===== src/rtl/pdm_sample_feeder.sv =====
`default_nettype none
// ============================================================================
// Module   : pdm_sample_feeder
// Purpose  : Buffers signed audio samples from a valid/ready stream in a
//            small FIFO and, on each programmable sample-rate tick, pops one
//            and presents it as unsigned offset-binary to the PDM modulator.
// Options  : `define PDM_FEED_VOLUME_EN adds a 4-bit `vol` port that
//            arithmetic-shifts each popped sample right before conversion.
// Revision : 1.0 - initial release
// ============================================================================
module pdm_sample_feeder #(
    parameter int NBITS = 16,
    parameter int DEPTH = 8,
    parameter int DIV_W = 16
) (
    input  logic                     clk,
    input  logic                     rst,
    input  logic                     enable,
    input  logic [DIV_W-1:0]         divisor,
    input  logic                     s_valid,
    output logic                     s_ready,
    input  logic [NBITS-1:0]         s_data,
    output logic [NBITS-1:0]         sample,
    output logic                     sample_strobe,
    output logic [$clog2(DEPTH):0]   level,
    output logic                     underrun,
    input  logic                     clear_underrun
`ifdef PDM_FEED_VOLUME_EN
    ,
    input  logic [3:0]               vol
`endif
);

    localparam int               PW       = $clog2(DEPTH);
    localparam int               LW       = PW + 1;
    localparam logic [LW-1:0]    FULL_LVL = LW'(DEPTH);
    localparam logic [NBITS-1:0] MIDSCALE = {1'b1, {(NBITS-1){1'b0}}};

    logic [NBITS-1:0] mem_q [DEPTH];
    logic [PW-1:0]    wr_ptr_q, wr_ptr_d;
    logic [PW-1:0]    rd_ptr_q, rd_ptr_d;
    logic [LW-1:0]    count_q, count_d;
    logic [DIV_W-1:0] cnt_q, cnt_d;
    logic [NBITS-1:0] sample_q, sample_d;
    logic             strobe_q, strobe_d;
    logic             underrun_q, underrun_d;

    logic                    w_push;
    logic                    w_pop;
    logic                    w_tick;
    logic                    w_empty;
    logic                    w_full;
    logic signed [NBITS-1:0] w_head;
    logic [NBITS-1:0]        w_scaled;

    // Flow control depends on occupancy only, so a pop never opens s_ready
    // within the same cycle.
    assign w_full        = (count_q == FULL_LVL);
    assign w_empty       = (count_q == '0);
    assign s_ready       = ~w_full;
    assign w_push        = s_valid & ~w_full;
    assign w_tick        = enable & (cnt_q == '0);
    // Empty is judged on the registered level: a word pushed this edge is
    // never popped on the same edge.
    assign w_pop         = w_tick & ~w_empty;
    assign w_head        = mem_q[rd_ptr_q];
    assign sample        = sample_q;
    assign sample_strobe = strobe_q;
    assign level         = count_q;
    assign underrun      = underrun_q;

`ifdef PDM_FEED_VOLUME_EN
    assign w_scaled = w_head >>> vol;
`else
    assign w_scaled = w_head;
`endif

    // Next-state logic for pointers, occupancy, tick counter and outputs.
    always_comb begin
        wr_ptr_d   = wr_ptr_q;
        rd_ptr_d   = rd_ptr_q;
        count_d    = count_q;
        cnt_d      = cnt_q;
        sample_d   = sample_q;
        strobe_d   = 1'b0;
        underrun_d = underrun_q;

        if (w_push) begin
            wr_ptr_d = wr_ptr_q + PW'(1);
        end
        if (w_pop) begin
            rd_ptr_d = rd_ptr_q + PW'(1);
        end
        case ({w_push, w_pop})
            2'b10:   count_d = count_q + LW'(1);
            2'b01:   count_d = count_q - LW'(1);
            default: count_d = count_q;
        endcase

        if (!enable) begin
            cnt_d    = '0;
            sample_d = MIDSCALE;
        end else if (cnt_q == '0) begin
            cnt_d = divisor;
        end else begin
            cnt_d = cnt_q - DIV_W'(1);
        end

        if (w_pop) begin
            // Offset-binary conversion is a plain MSB flip.
            sample_d = w_scaled ^ MIDSCALE;
            strobe_d = 1'b1;
        end

        // A fresh underrun event outranks a clear request.
        if (w_tick && w_empty) begin
            underrun_d = 1'b1;
        end else if (clear_underrun) begin
            underrun_d = 1'b0;
        end
    end

    // Control state register; reset flushes the FIFO by zeroing pointers.
    always_ff @(posedge clk) begin
        if (rst) begin
            wr_ptr_q   <= '0;
            rd_ptr_q   <= '0;
            count_q    <= '0;
            cnt_q      <= '0;
            sample_q   <= MIDSCALE;
            strobe_q   <= 1'b0;
            underrun_q <= 1'b0;
        end else begin
            wr_ptr_q   <= wr_ptr_d;
            rd_ptr_q   <= rd_ptr_d;
            count_q    <= count_d;
            cnt_q      <= cnt_d;
            sample_q   <= sample_d;
            strobe_q   <= strobe_d;
            underrun_q <= underrun_d;
        end
    end

    // FIFO storage; contents need no reset since pointers define validity.
    always_ff @(posedge clk) begin
        if (w_push) begin
            mem_q[wr_ptr_q] <= s_data;
        end
    end

endmodule
`default_nettype wire


===== config.mk =====
export PLATFORM = ihp-sg13g2
export DESIGN_NAME = pdm_sample_feeder
export DESIGN_NICKNAME = d
export VERILOG_FILES = /design/src/rtl/pdm_sample_feeder.sv
export SDC_FILE = /design/constraint.sdc
export NUM_CORES = 1
export LEC_CHECK = 0
export BUFFER_PORTS_ARGS = -buffer_cell sg13g2_buf_4
export CAP_MARGIN = 20
export CELL_PAD_IN_SITES_DETAIL_PLACEMENT = 1
export CELL_PAD_IN_SITES_GLOBAL_PLACEMENT = 2
export CORE_UTILIZATION = 50
export CTS_BUF_LIST = sg13g2_buf_4
export CTS_CLUSTER_SIZE = 7
export DETAILED_ROUTE_END_ITERATION = 7
export GPL_TIMING_DRIVEN = 0
export PLACE_DENSITY = 0.94
export SLEW_MARGIN = 15
export SYNTH_ARGS = -nofsm -noshare
export SYNTH_HDL_FRONTEND = slang
export SYNTH_SLANG_ARGS = --single-unit

===== constraint.sdc =====
create_clock -name clk -period 2.5 [get_ports clk]
set_clock_uncertainty 0.1 [all_clocks]
set_input_delay 0 -clock clk [delete_from_list [all_inputs] [get_ports clk]]
set_output_delay 0 -clock clk [all_outputs]
set_load 0.005 [all_outputs]

# [Yosys cells after proc, flatten, opt, wreduce, memory -nomap -nowiden]
# Memory sizes are Yosys's and may differ from the RTL's. A register that Yosys moved wholly into a read port is not among the register bits.
# Cells that the tools add are included.
[totals] out_inout_bits=23 latch_bits=0 mem_count=1 regBits=44 mem_bits_rw=128 mem_bits_ro=0 wordCells=41
[op_classes] n_mul=0 n_eq_ne=4 order_cmp=0 bitwise=7 div_mod_pow=0 n_shift=0 add_sub_neg=5 n_reduce_logical=6 muxes=11
[memory_table] memory="mem_q" words=8 word_bits=16 rd=1 rd_clocked_by_memory_dff=1 wr=1 line="39" source="logic [NBITS-1:0] mem_q [DEPTH];"
[op_table] cell="$mux 16" n=3
[op_table] cell="$logic_not 16->1" n=1
[op_table] cell="$sub 16x1->16 const B" n=1
[op_table] cell="$pmux 4 s2" n=1
[op_table] cell="$add 3x1->3 const B" n=2
[op_table] cell="$mux 3" n=2
[op_table] cell="$mux 1" n=5
[op_table] cell="$add 4x1->4 const B" n=1
[op_table] cell="$eq 4x4->1 const B" n=1
[op_table] cell="$logic_not 4->1" n=1
[op_table] cell="$not 1->1" n=4
[op_table] cell="$reduce_bool 2->1" n=2
[op_table] cell="$sub 4x1->4 const B" n=1
[op_table] cell="$and 1x1->1" n=3
[op_table] cell="$eq 2x1->1 const B" n=1
[op_table] cell="$eq 2x2->1 const B" n=1
[op_table] cell="$ne 2x1->1 const B" n=1
[op_table] cell="$reduce_or 2->1" n=1
[op_table] cell="$logic_and 1x1->1" n=1

# [Depth between registers and ports, before layout]
# Gate-level depths: netlist of the first run.
[depth] depth_word=5 mapped_depth=8 depth_no_buf=5

# [Worst setup path before layout of the first run]
# OpenSTA, ideal clock, no wires.
[synth_path] path_type="register to register" from="register cnt_q[6]" to="register count_q[2] (netlist: level[2])" required_time_ns=2.278 arrival_ns=1.060 setup_time_ns=0.122 path_stages_with_launch=8 path_slack_ns=1.218 cell_sequence="dfrbpq_1 -> nor4_2 -> nand3_1 -> buf_4 -> or3_1 -> buf_4 -> a22oi_1 -> mux2_1"
[synth_between] elab_chain_len=5 elab_cells_between_ends=7
[synth_rtl] element="start: declaration" line="43" source="logic [DIV_W-1:0] cnt_q, cnt_d;"
[synth_rtl] element="start signal: assignment" line="137" source="cnt_q <= cnt_d;"
[synth_rtl] element="$logic_not 16->1 *" line="62" source="assign w_tick = enable & (cnt_q == '0);"
[synth_rtl] element="$and 1x1->1 *" line="62"
[synth_rtl] element="$and 1x1->1 *" line="65" source="assign w_pop = w_tick & ~w_empty;"
[synth_rtl] element="$eq 2x1->1 or $eq 2x2->1 (tied branches)" line="94" source="case ({w_push, w_pop})"
[synth_rtl] element="$pmux 4 s2 or $reduce_bool 2->1 (tied branches)"
[synth_rtl] element="end signal: assignment" line="136" source="count_q <= count_d;"
[synth_rtl] element="end: declaration" line="42" source="logic [LW-1:0] count_q, count_d;"
# Every way passes the cells marked *; elsewhere a longest branch is shown, timed or not.
# A chain may end at the register's enable or synchronous reset.

# [Worst setup path after layout of the first run]
[layout_path] from="register cnt_q[0]" to="register sample_q[14] (netlist: sample[14])"
[layout_between] elab_chain_len=4 elab_cells_between_ends=5
[layout_rtl] element="$logic_not 16->1 *" line="62"
[layout_rtl] element="$and 1x1->1 *" line="62"
[layout_rtl] element="$and 1x1->1 *" line="65"
[layout_rtl] element="$ne 2x1->1 (no line) or $mux 16 (tied branches)"
[layout_rtl] element="end signal: assignment" line="138" source="sample_q <= sample_d;"
[layout_rtl] element="end: declaration" line="44" source="logic [NBITS-1:0] sample_q, sample_d;"
# Marks and branches as above.

==> results.sh, run 1 <==
export IMPL_netlist_area_pre_place_um2=15200
export IMPL_drtAntennaViolNets=0
export IMPL_drv_fanout=1
export IMPL_fmax_mhz=439
export IMPL_num_vias=5362
export IMPL_cp_required_ps=2670
export IMPL_clk_latency_ps=400
export IMPL_unrepaired_setup_endpoints_after_global_routing="no"
export IMPL_tritoncts="done"
export IMPL_final_cells=940
export IMPL_timing_critical_path_arrival_ps=2450
export IMPL_dp_final_hpwl_um=21800
export IMPL_finalWeightedCongestion=0.495
export IMPL_setup_tns_final_ps=0
export IMPL_grt_metal2_usage_pct=24.0
export IMPL_final_min_period_over_clock_period_pct=91.1
export IMPL_grt_total_usage_pct=9.17
export IMPL_violations="max-fanout violations"
export IMPL_first_global_vias=6053
export IMPL_taps=0
export IMPL_grt_overflow_total=0
export IMPL_worst_margin_slew_ps=513
export IMPL_critical_path_top_delay_family="buffers and inverters"
export IMPL_synth_yosys_warnings=1
export IMPL_muxShareOfSynthArea_pct=26.0
export IMPL_initial_core_util_pct=51.3
export IMPL_p_per_area_nw_per_um2=381
export IMPL_peakVddDrop_mv=4.46
export IMPL_synth_xor_xnor_area_share_pct=1.05
export IMPL_postCtsSetupBuffers=0
export IMPL_sum_of_routed_wire_length_over_all_layers_um=29800
export IMPL_power_static_leakage_nw=721
export IMPL_drt_vias_per_instance=5.70
export IMPL_growth_of_design_area_from_synthesis_to_finish_pct=22.8
export IMPL_grt_first_pass_wirelength_um=45500
export IMPL_clk_pin_slew_worst_paths_ps=40
export IMPL_antenna_cells_inserted=0
export IMPL_synthSimpleGateAreaFrac_pct=7.95
export IMPL_initialDrtViolationCount=258
export IMPL_die_height_um=209
export IMPL_postSynthCellCount=596
export IMPL_fp_row_count=45
export IMPL_criticalPathCategory="register to register"
export IMPL_cp_slowest_stage_delay_ps=320
export IMPL_synth_avg_cell_area_um2=25.5
export IMPL_slew_headroom_pct=79.5
export IMPL_ys_types=37
export IMPL_cp_start_kind="register"
export IMPL_highest_utilization_routing_layer_at_the_global_route_stage="Metal2"
export IMPL_grt_util_metal3_pct=13.8
export IMPL_dr_pass1_iters=4
export IMPL_crit_fanout=8
export IMPL_setup_viol_count_final=0
export IMPL_core_area_um2=29600
export IMPL_grt_start_max_net_pins=17
export IMPL_cp_num_buf_inv=6
export IMPL_final_hold_violation_count=0
export IMPL_nets_finish=964
export IMPL_yosysSeqAreaShare_pct=56.5
export IMPL_cts_buffers=49
export IMPL_synth_seq_cells=175
export IMPL_global_routing_metal4_resource_utilization_pct=0
export IMPL_dominant_combinational_cell_family_by_area_after_synthesis="multiplexers"
export IMPL_run_status="complete, but fails checks"
export IMPL_max_cap_violations=0
export IMPL_die_width_um=209
export IMPL_fp_dieArea_um2=43800
export IMPL_htree_num_levels=5
export IMPL_root_buf_cell="sg13g2_buf_4"
export IMPL_path_cells="nor4_2 -> nand2_2 -> buf_4 -> buf_1 -> nor3_2 -> buf_8 -> buf_1 -> buf_16 -> buf_1 -> nand2_2 -> a21oi_1"
export IMPL_place_port_buffers=42
export IMPL_clk_path_buf_depth=3
export IMPL_route_detailed_drc=0
export IMPL_worst_setup_end_kind="register"
export IMPL_finalMaxSlewViolations=0
export IMPL_min_delay_path_class="primary input to register"
export IMPL_finalWorstPathRequiredPeriod_ps=2280
export IMPL_numPlacedInstances=839
export IMPL_routedWlPerCell_um=31.7
export IMPL_critical_path_most_common_cell="sg13g2_buf_1"
export IMPL_antenna_violations_before_repair=0
export IMPL_cts_sinks=175
export IMPL_floorplan_io_pins=60
export IMPL_synth_compound_area_share_pct=2.31
export IMPL_post_route_cells_drive_above_1_share_pct=15.3
export IMPL_cp_slowest_cell="sg13g2_nor4_2"
==> what timing repair did <==
item	CTS	global route
setup endpoints to repair	0	0
gates resized for setup	0	0
hold buffers	37	0
hold endpoints to repair	162	0
==> kinds of logic (layout without fill, tap and decap cells) <==
group / after synthesis / after routing
AOI/OAI and AO/OA: 35 / 35
xor gates and xnor gates: 11 / 11
buffers and inverters: 68 / 238
DFF: 175 / 175
muxes: 182 / 182
other: 1 / 175
and+or+nand+nor: 124 / 124
==> sequential cells by signal (all words and copies together), names as in the netlist, named ones only <==
| signal | cells |
|---|---|
| sample_strobe | 1 |
| sample | 16 |
| mem_q | 128 |
| cnt_q | 16 |
| underrun | 1 |
| rd_ptr_q | 3 |
| level | 4 |
| wr_ptr_q | 3 |
==> synth_stat cells <==
master	count	share of area, %
sg13g2_a21o_1	1	0.084
sg13g2_a21oi_1	21	1.3
sg13g2_a21oi_2	1	0.096
sg13g2_a221oi_1	4	0.38
sg13g2_a22oi_1	1	0.072
sg13g2_and2_1	2	0.12
sg13g2_and3_1	2	0.17
sg13g2_buf_1	31	1.5
sg13g2_buf_16	6	1.8
sg13g2_buf_2	5	0.30
sg13g2_buf_4	7	0.67
sg13g2_buf_8	10	1.6
sg13g2_dfrbpq_1	175	57
sg13g2_inv_1	8	0.29
sg13g2_inv_2	1	0.048
sg13g2_mux2_1	150	18
sg13g2_mux4_1	32	8.0
sg13g2_nand2_1	12	0.57
sg13g2_nand2_2	11	0.79
sg13g2_nand2b_1	9	0.54
sg13g2_nand2b_2	2	0.19
sg13g2_nand3_1	22	1.3
sg13g2_nand3b_1	3	0.25
sg13g2_nand4_1	1	0.072
sg13g2_nor2_1	23	1.1
sg13g2_nor2_2	1	0.072
sg13g2_nor2b_1	6	0.36
sg13g2_nor3_1	14	0.84
sg13g2_nor3_2	6	0.65
sg13g2_nor4_1	2	0.14
sg13g2_nor4_2	3	0.43
sg13g2_o21ai_1	7	0.42
sg13g2_or2_1	3	0.18
sg13g2_or3_1	2	0.17
sg13g2_tiehi	1	0.048
sg13g2_xnor2_1	8	0.77
sg13g2_xor2_1	3	0.29
==> report_power, final <==
group          switching [mW]  total [mW]  internal (mW)
sequential              0.170        4.50           4.33
clock                   0.705        1.44          0.735
combinational           0.497        1.17          0.669
total                    1.37        7.10           5.73
==> final cells by class <==
cell class | instances | area (µm²)
Multi-Input combinational cell | 352 | 5660
Tie cell | 175 | 1270
Clock inverter | 15 | 81.6
Timing Repair Buffer | 106 | 1410
Fill cell | 1688 | 10900
Clock buffer | 49 | 711
Buffer | 59 | 880
Sequential cell | 175 | 8570
Inverter | 9 | 50.8
==> path summary, 6_finish.rpt <==
check	startpoint	to	slack, ps	depth (start not counted)
worst max-delay path	cnt_q[0]	sample[14]	220	11
worst min-delay path	divisor[5]	cnt_q[5]	70	4
worst max register to register	cnt_q[0]	sample[14]	220	11
worst min register to register	sample[14]	sample[14]	210	2
==> layout by cell type (no fill, tap or decap), drive strengths merged, types with 4 or more instances in the layout <==
cell,instances
nor2b,6
nor3,20
xnor2,8
nand2,23
nor4,5
mux4,32
nand3,22
a221oi,4
nand2b,11
buf,177
tiehi,175
mux2,150
dfrbpq,175
inv,24
o21ai,7
dlygate4sd3,37
a21oi,22
nor2,24
==> routing by layer <==
layer	wire length (µm)	up-vias
Metal1	-	2818
Metal2	17200	2485
Metal3	12400	59
Metal4	230	0
Metal5	0	-
==> through the flow <==
step,util (%),setup WS [ps],area (µm²),power (mW),hold WS (ps)
after global routing,63.0,17.3,18600,7.38,42.7
after global placement,57.7,1020,17000,5.57,85.0
after CTS,63.0,161,18600,7.12,59.2
after floorplan,-,1220,16400,5.34,13.9
after detailed placement,58.3,190,17200,5.66,91.6
final,63.0,222,18600,7.10,73.3
==> worst register-to-register path, stage delays in order (launching register included) <==
cell	delay, ps
sg13g2_dfrbpq_1	230
sg13g2_nor4_2	320
sg13g2_nand2_2	110
sg13g2_buf_4	100
sg13g2_buf_1	160
sg13g2_nor3_2	130
sg13g2_buf_8	100
sg13g2_buf_1	210
sg13g2_buf_16	140
sg13g2_buf_1	310
sg13g2_nand2_2	140
sg13g2_a21oi_1	90
Power figures use the tool's default switching activity.
==> run 2, diff against run 1 <==
--- a/config.mk
+++ b/config.mk
@@ -5,11 +5,12 @@
 export SDC_FILE = /design/constraint.sdc
 export NUM_CORES = 1
 export LEC_CHECK = 0
+export ABC_AREA = 1
 export BUFFER_PORTS_ARGS = -buffer_cell sg13g2_buf_4
 export CAP_MARGIN = 20
 export CELL_PAD_IN_SITES_DETAIL_PLACEMENT = 1
 export CELL_PAD_IN_SITES_GLOBAL_PLACEMENT = 2
-export CORE_UTILIZATION = 50
+export CORE_UTILIZATION = 44
 export CTS_BUF_LIST = sg13g2_buf_4
 export CTS_CLUSTER_SIZE = 7
 export DETAILED_ROUTE_END_ITERATION = 7
==> run 2 against run 1 <==
The flow still finishes with violations (max-fanout violations). Register-to-register slack got worse by 50 ps. Via count grew 38%. Routed wire length increased by 24%. Power up 0.53%. Synthesized area is 3.5% lower. Flip-flop and latch count is the same. Utilization fell by 5.3 points.
==> results.sh, run 2 <==
export IMPL_floorplan_io_pins=60
export IMPL_sum_of_routed_wire_length_over_all_layers_um=37100
export IMPL_drt_vias_per_instance=5.61
export IMPL_final_cells=1316
export IMPL_crit_fanout=8
export IMPL_p_int_mw=5.57
export IMPL_unrepaired_setup_endpoints_after_global_routing="no"
export IMPL_clk_latency_ps=410
export IMPL_grt_start_max_net_pins=17
export IMPL_num_vias=7378
export IMPL_run_status="complete, but fails checks"
export IMPL_synth_most_common_cell="sg13g2_dfrbpq_1"
export IMPL_post_synth_top_area_cell="sg13g2_dfrbpq_1"
export IMPL_min_delay_path_class="primary input to register"
export IMPL_place_port_buffers=59
export IMPL_clk_path_buf_depth=3
export IMPL_route_detailed_drc=0
export IMPL_fp_row_count=47
export IMPL_final_fill_count=2215
export IMPL_grt_first_pass_wirelength_um=57200
export IMPL_initial_core_util_pct=45.3
export IMPL_cts_sinks=175
export IMPL_tritoncts="done"
export IMPL_final_min_period_over_clock_period_pct=93.1
export IMPL_grt_total_usage_pct=10.6
export IMPL_finalWorstPathRequiredPeriod_ps=2330
export IMPL_synth_avg_cell_area_um2=15.9
export IMPL_finalWorstSetupSlack_ps=173
export IMPL_worst_setup_end_kind="register"
export IMPL_layout_area_seq_um2=8570
export IMPL_cts_buffers=49
export IMPL_htree_num_levels=5
export IMPL_worst_margin_slew_ps=465
export IMPL_timing_critical_path_arrival_ps=2510
export IMPL_p_per_area_nw_per_um2=383
export IMPL_post_route_cells_drive_above_1_share_pct=9.42
export IMPL_finalMaxSlewViolations=0
export IMPL_setup_viol_count_final=0
export IMPL_initialDrtViolationCount=345
export IMPL_peakVddDrop_mv=6.00
export IMPL_growth_of_design_area_from_synthesis_to_finish_pct=27.4
export IMPL_criticalPathCategory="register to register"
export IMPL_final_hold_violation_count=0
export IMPL_die_width_um=217
export IMPL_first_global_vias=8096
export IMPL_taps=0
export IMPL_nets_finish=1340
export IMPL_root_buf_cell="sg13g2_buf_4"
export IMPL_largest_register="mem_q"
export IMPL_slew_headroom_pct=81.5
export IMPL_layout_common_cells="sg13g2_tiehi, sg13g2_dfrbpq_1, sg13g2_a21oi_1"
export IMPL_cp_required_ps=2680
export IMPL_postSynthCellCount=919
export IMPL_clk_pin_slew_worst_paths_ps=50
export IMPL_p_sw_mw=1.57
export IMPL_drv_fanout=1
export IMPL_yosysSeqAreaShare_pct=58.5
export IMPL_largest_register_ffs=128
export IMPL_preCtsSetupSlack_ps=-482
export IMPL_die_height_um=217
export IMPL_most_frequent_cells_after_synthesis="sg13g2_dfrbpq_1, sg13g2_a21oi_1, sg13g2_o21ai_1, sg13g2_nand2_1, sg13g2_inv_1"
export IMPL_antenna_cells_inserted=0
export IMPL_max_cap_violations=0
export IMPL_antenna_violations_before_repair=0
export IMPL_yosys_top_cells_area="sg13g2_dfrbpq_1, sg13g2_a21oi_1, sg13g2_o21ai_1"
export IMPL_numPlacedInstances=1205
export IMPL_fmax_mhz=430
export IMPL_routedWlPerCell_um=28.2
export IMPL_power_static_leakage_nw=816
export IMPL_dr_pass1_iters=4
export IMPL_dp_final_hpwl_um=27500
export IMPL_synth_seq_cells=175
export IMPL_finalWeightedCongestion=0.460
export IMPL_cp_start_kind="register"
export IMPL_placed_cell_area_um2=17100
export IMPL_layout_cells_most_common="sg13g2_tiehi"
export IMPL_power_switching_fraction_pct=21.9
export IMPL_post_layout_util_pct=57.7
export IMPL_drtAntennaViolNets=0
export IMPL_p_seq_share_pct=64.0
export IMPL_final_area_um2=18700
export IMPL_violations="max-fanout violations"
export IMPL_synth_top_area_share_pct=58.5
export IMPL_ys_types=26
export IMPL_clock_share_of_power_pct=20.8
export IMPL_fp_dieArea_um2=47300
export IMPL_synthFlopType="sg13g2_dfrbpq_1"
export IMPL_multi_input_area_um2=5120
export IMPL_core_area_um2=32300
export IMPL_synth_yosys_warnings=1
export IMPL_netlist_area_pre_place_um2=14600
export IMPL_grt_overflow_total=0
export IMPL_logic_pwr_share_pct=15.2
run 2: kinds of logic (layout without fill, tap and decap cells):
group | count (synthesis) | count (layout) | synth area share, %
AO/OA/AOI/OAI | 310 | 310 | 19.5
XOR/XNOR | 1 | 1 | 0.0991
buffers and inverters | 149 | 372 | 6.42
flip-flops | 175 | 175 | 58.5
other | 1 | 175 | 0.0496
AND/OR/NAND/NOR | 283 | 283 | 15.4
run 2: layout make-up:
cell class,instances,area share (%)
Multi-Input combinational cell,594,27.5
Tie cell,175,6.81
Clock inverter,15,0.437
Inverter,93,2.72
Buffer,56,2.31
Sequential cell,175,45.9
Clock buffer,49,3.81
Timing Repair Buffer,159,10.5
run 2: power groups by stage:
stage               clock (mW)  sequential (mW)  combinational (mW)
global placement             0             4.59               0.917
global route              1.63             4.60                1.23
finish                    1.49             4.57                1.09
floorplan                    0             4.56               0.633
detailed placement           0             4.61               0.979
CTS                       1.49             4.56                1.06
run 2: layer usage:
| layer | wire length [µm] | part of all wire, % | GRT usage, % | vias to the layer above |
|---|---|---|---|---|
| Metal3 | 16600 | 45 | 17.1 | 147 |
| Metal2 | 19300 | 52 | 25.7 | 3424 |
| Metal4 | 1110 | 3.0 | 0.493 | 8 |
| Metal1 | - | - | - | 3799 |
| Metal5 | 73 | 0.20 | 0 | - |
run 2: path summary, 6_finish.rpt:
path | cells after the start | start | slack [ps] | end
setup / recovery | 16 | cnt_q[0] | 170 | sample[10]
hold / removal | 4 | s_data[13] | 40 | mem_q[4][13]
setup reg to reg | 16 | cnt_q[0] | 170 | sample[10]
hold reg to reg | 1 | rd_ptr_q[2] | 190 | register
run 2: per-stage QoR:
step	setup TNS [ps]	hold slack (ps)	total power, mW
after floorplan	0	-0.609	5.19
after global placement	0	72.6	5.51
after detailed placement	-5330	74.8	5.59
after CTS	0	22.6	7.12
after global routing	0	0.776	7.45
final	0	35.6	7.14
run 2: worst max-delay path: stages, from the launching register on:
cell and delay, ps:
sg13g2_dfrbpq_2 210, sg13g2_nor2_2 90, sg13g2_nand4_1 160, sg13g2_nor3_2 140, sg13g2_nand4_1 110, sg13g2_buf_2 110
sg13g2_nor3_2 110, sg13g2_nand3_1 110, sg13g2_buf_4 100, sg13g2_nor3_2 120, sg13g2_nand3_1 120, sg13g2_buf_4 100
sg13g2_buf_4 100, sg13g2_nor2_2 130, sg13g2_buf_1 170, sg13g2_o21ai_1 160, sg13g2_o21ai_1 70
run 2: timing repair:
action                                  4_1_cts  5_1_grt
endpoints found under the setup margin       27       20
setup buffers                                 6        2
gates cloned                                  0        0
pin swaps                                     4        5
hold endpoints to repair                    161        0
hold buffers                                 39        0
resized for setup                             1        5
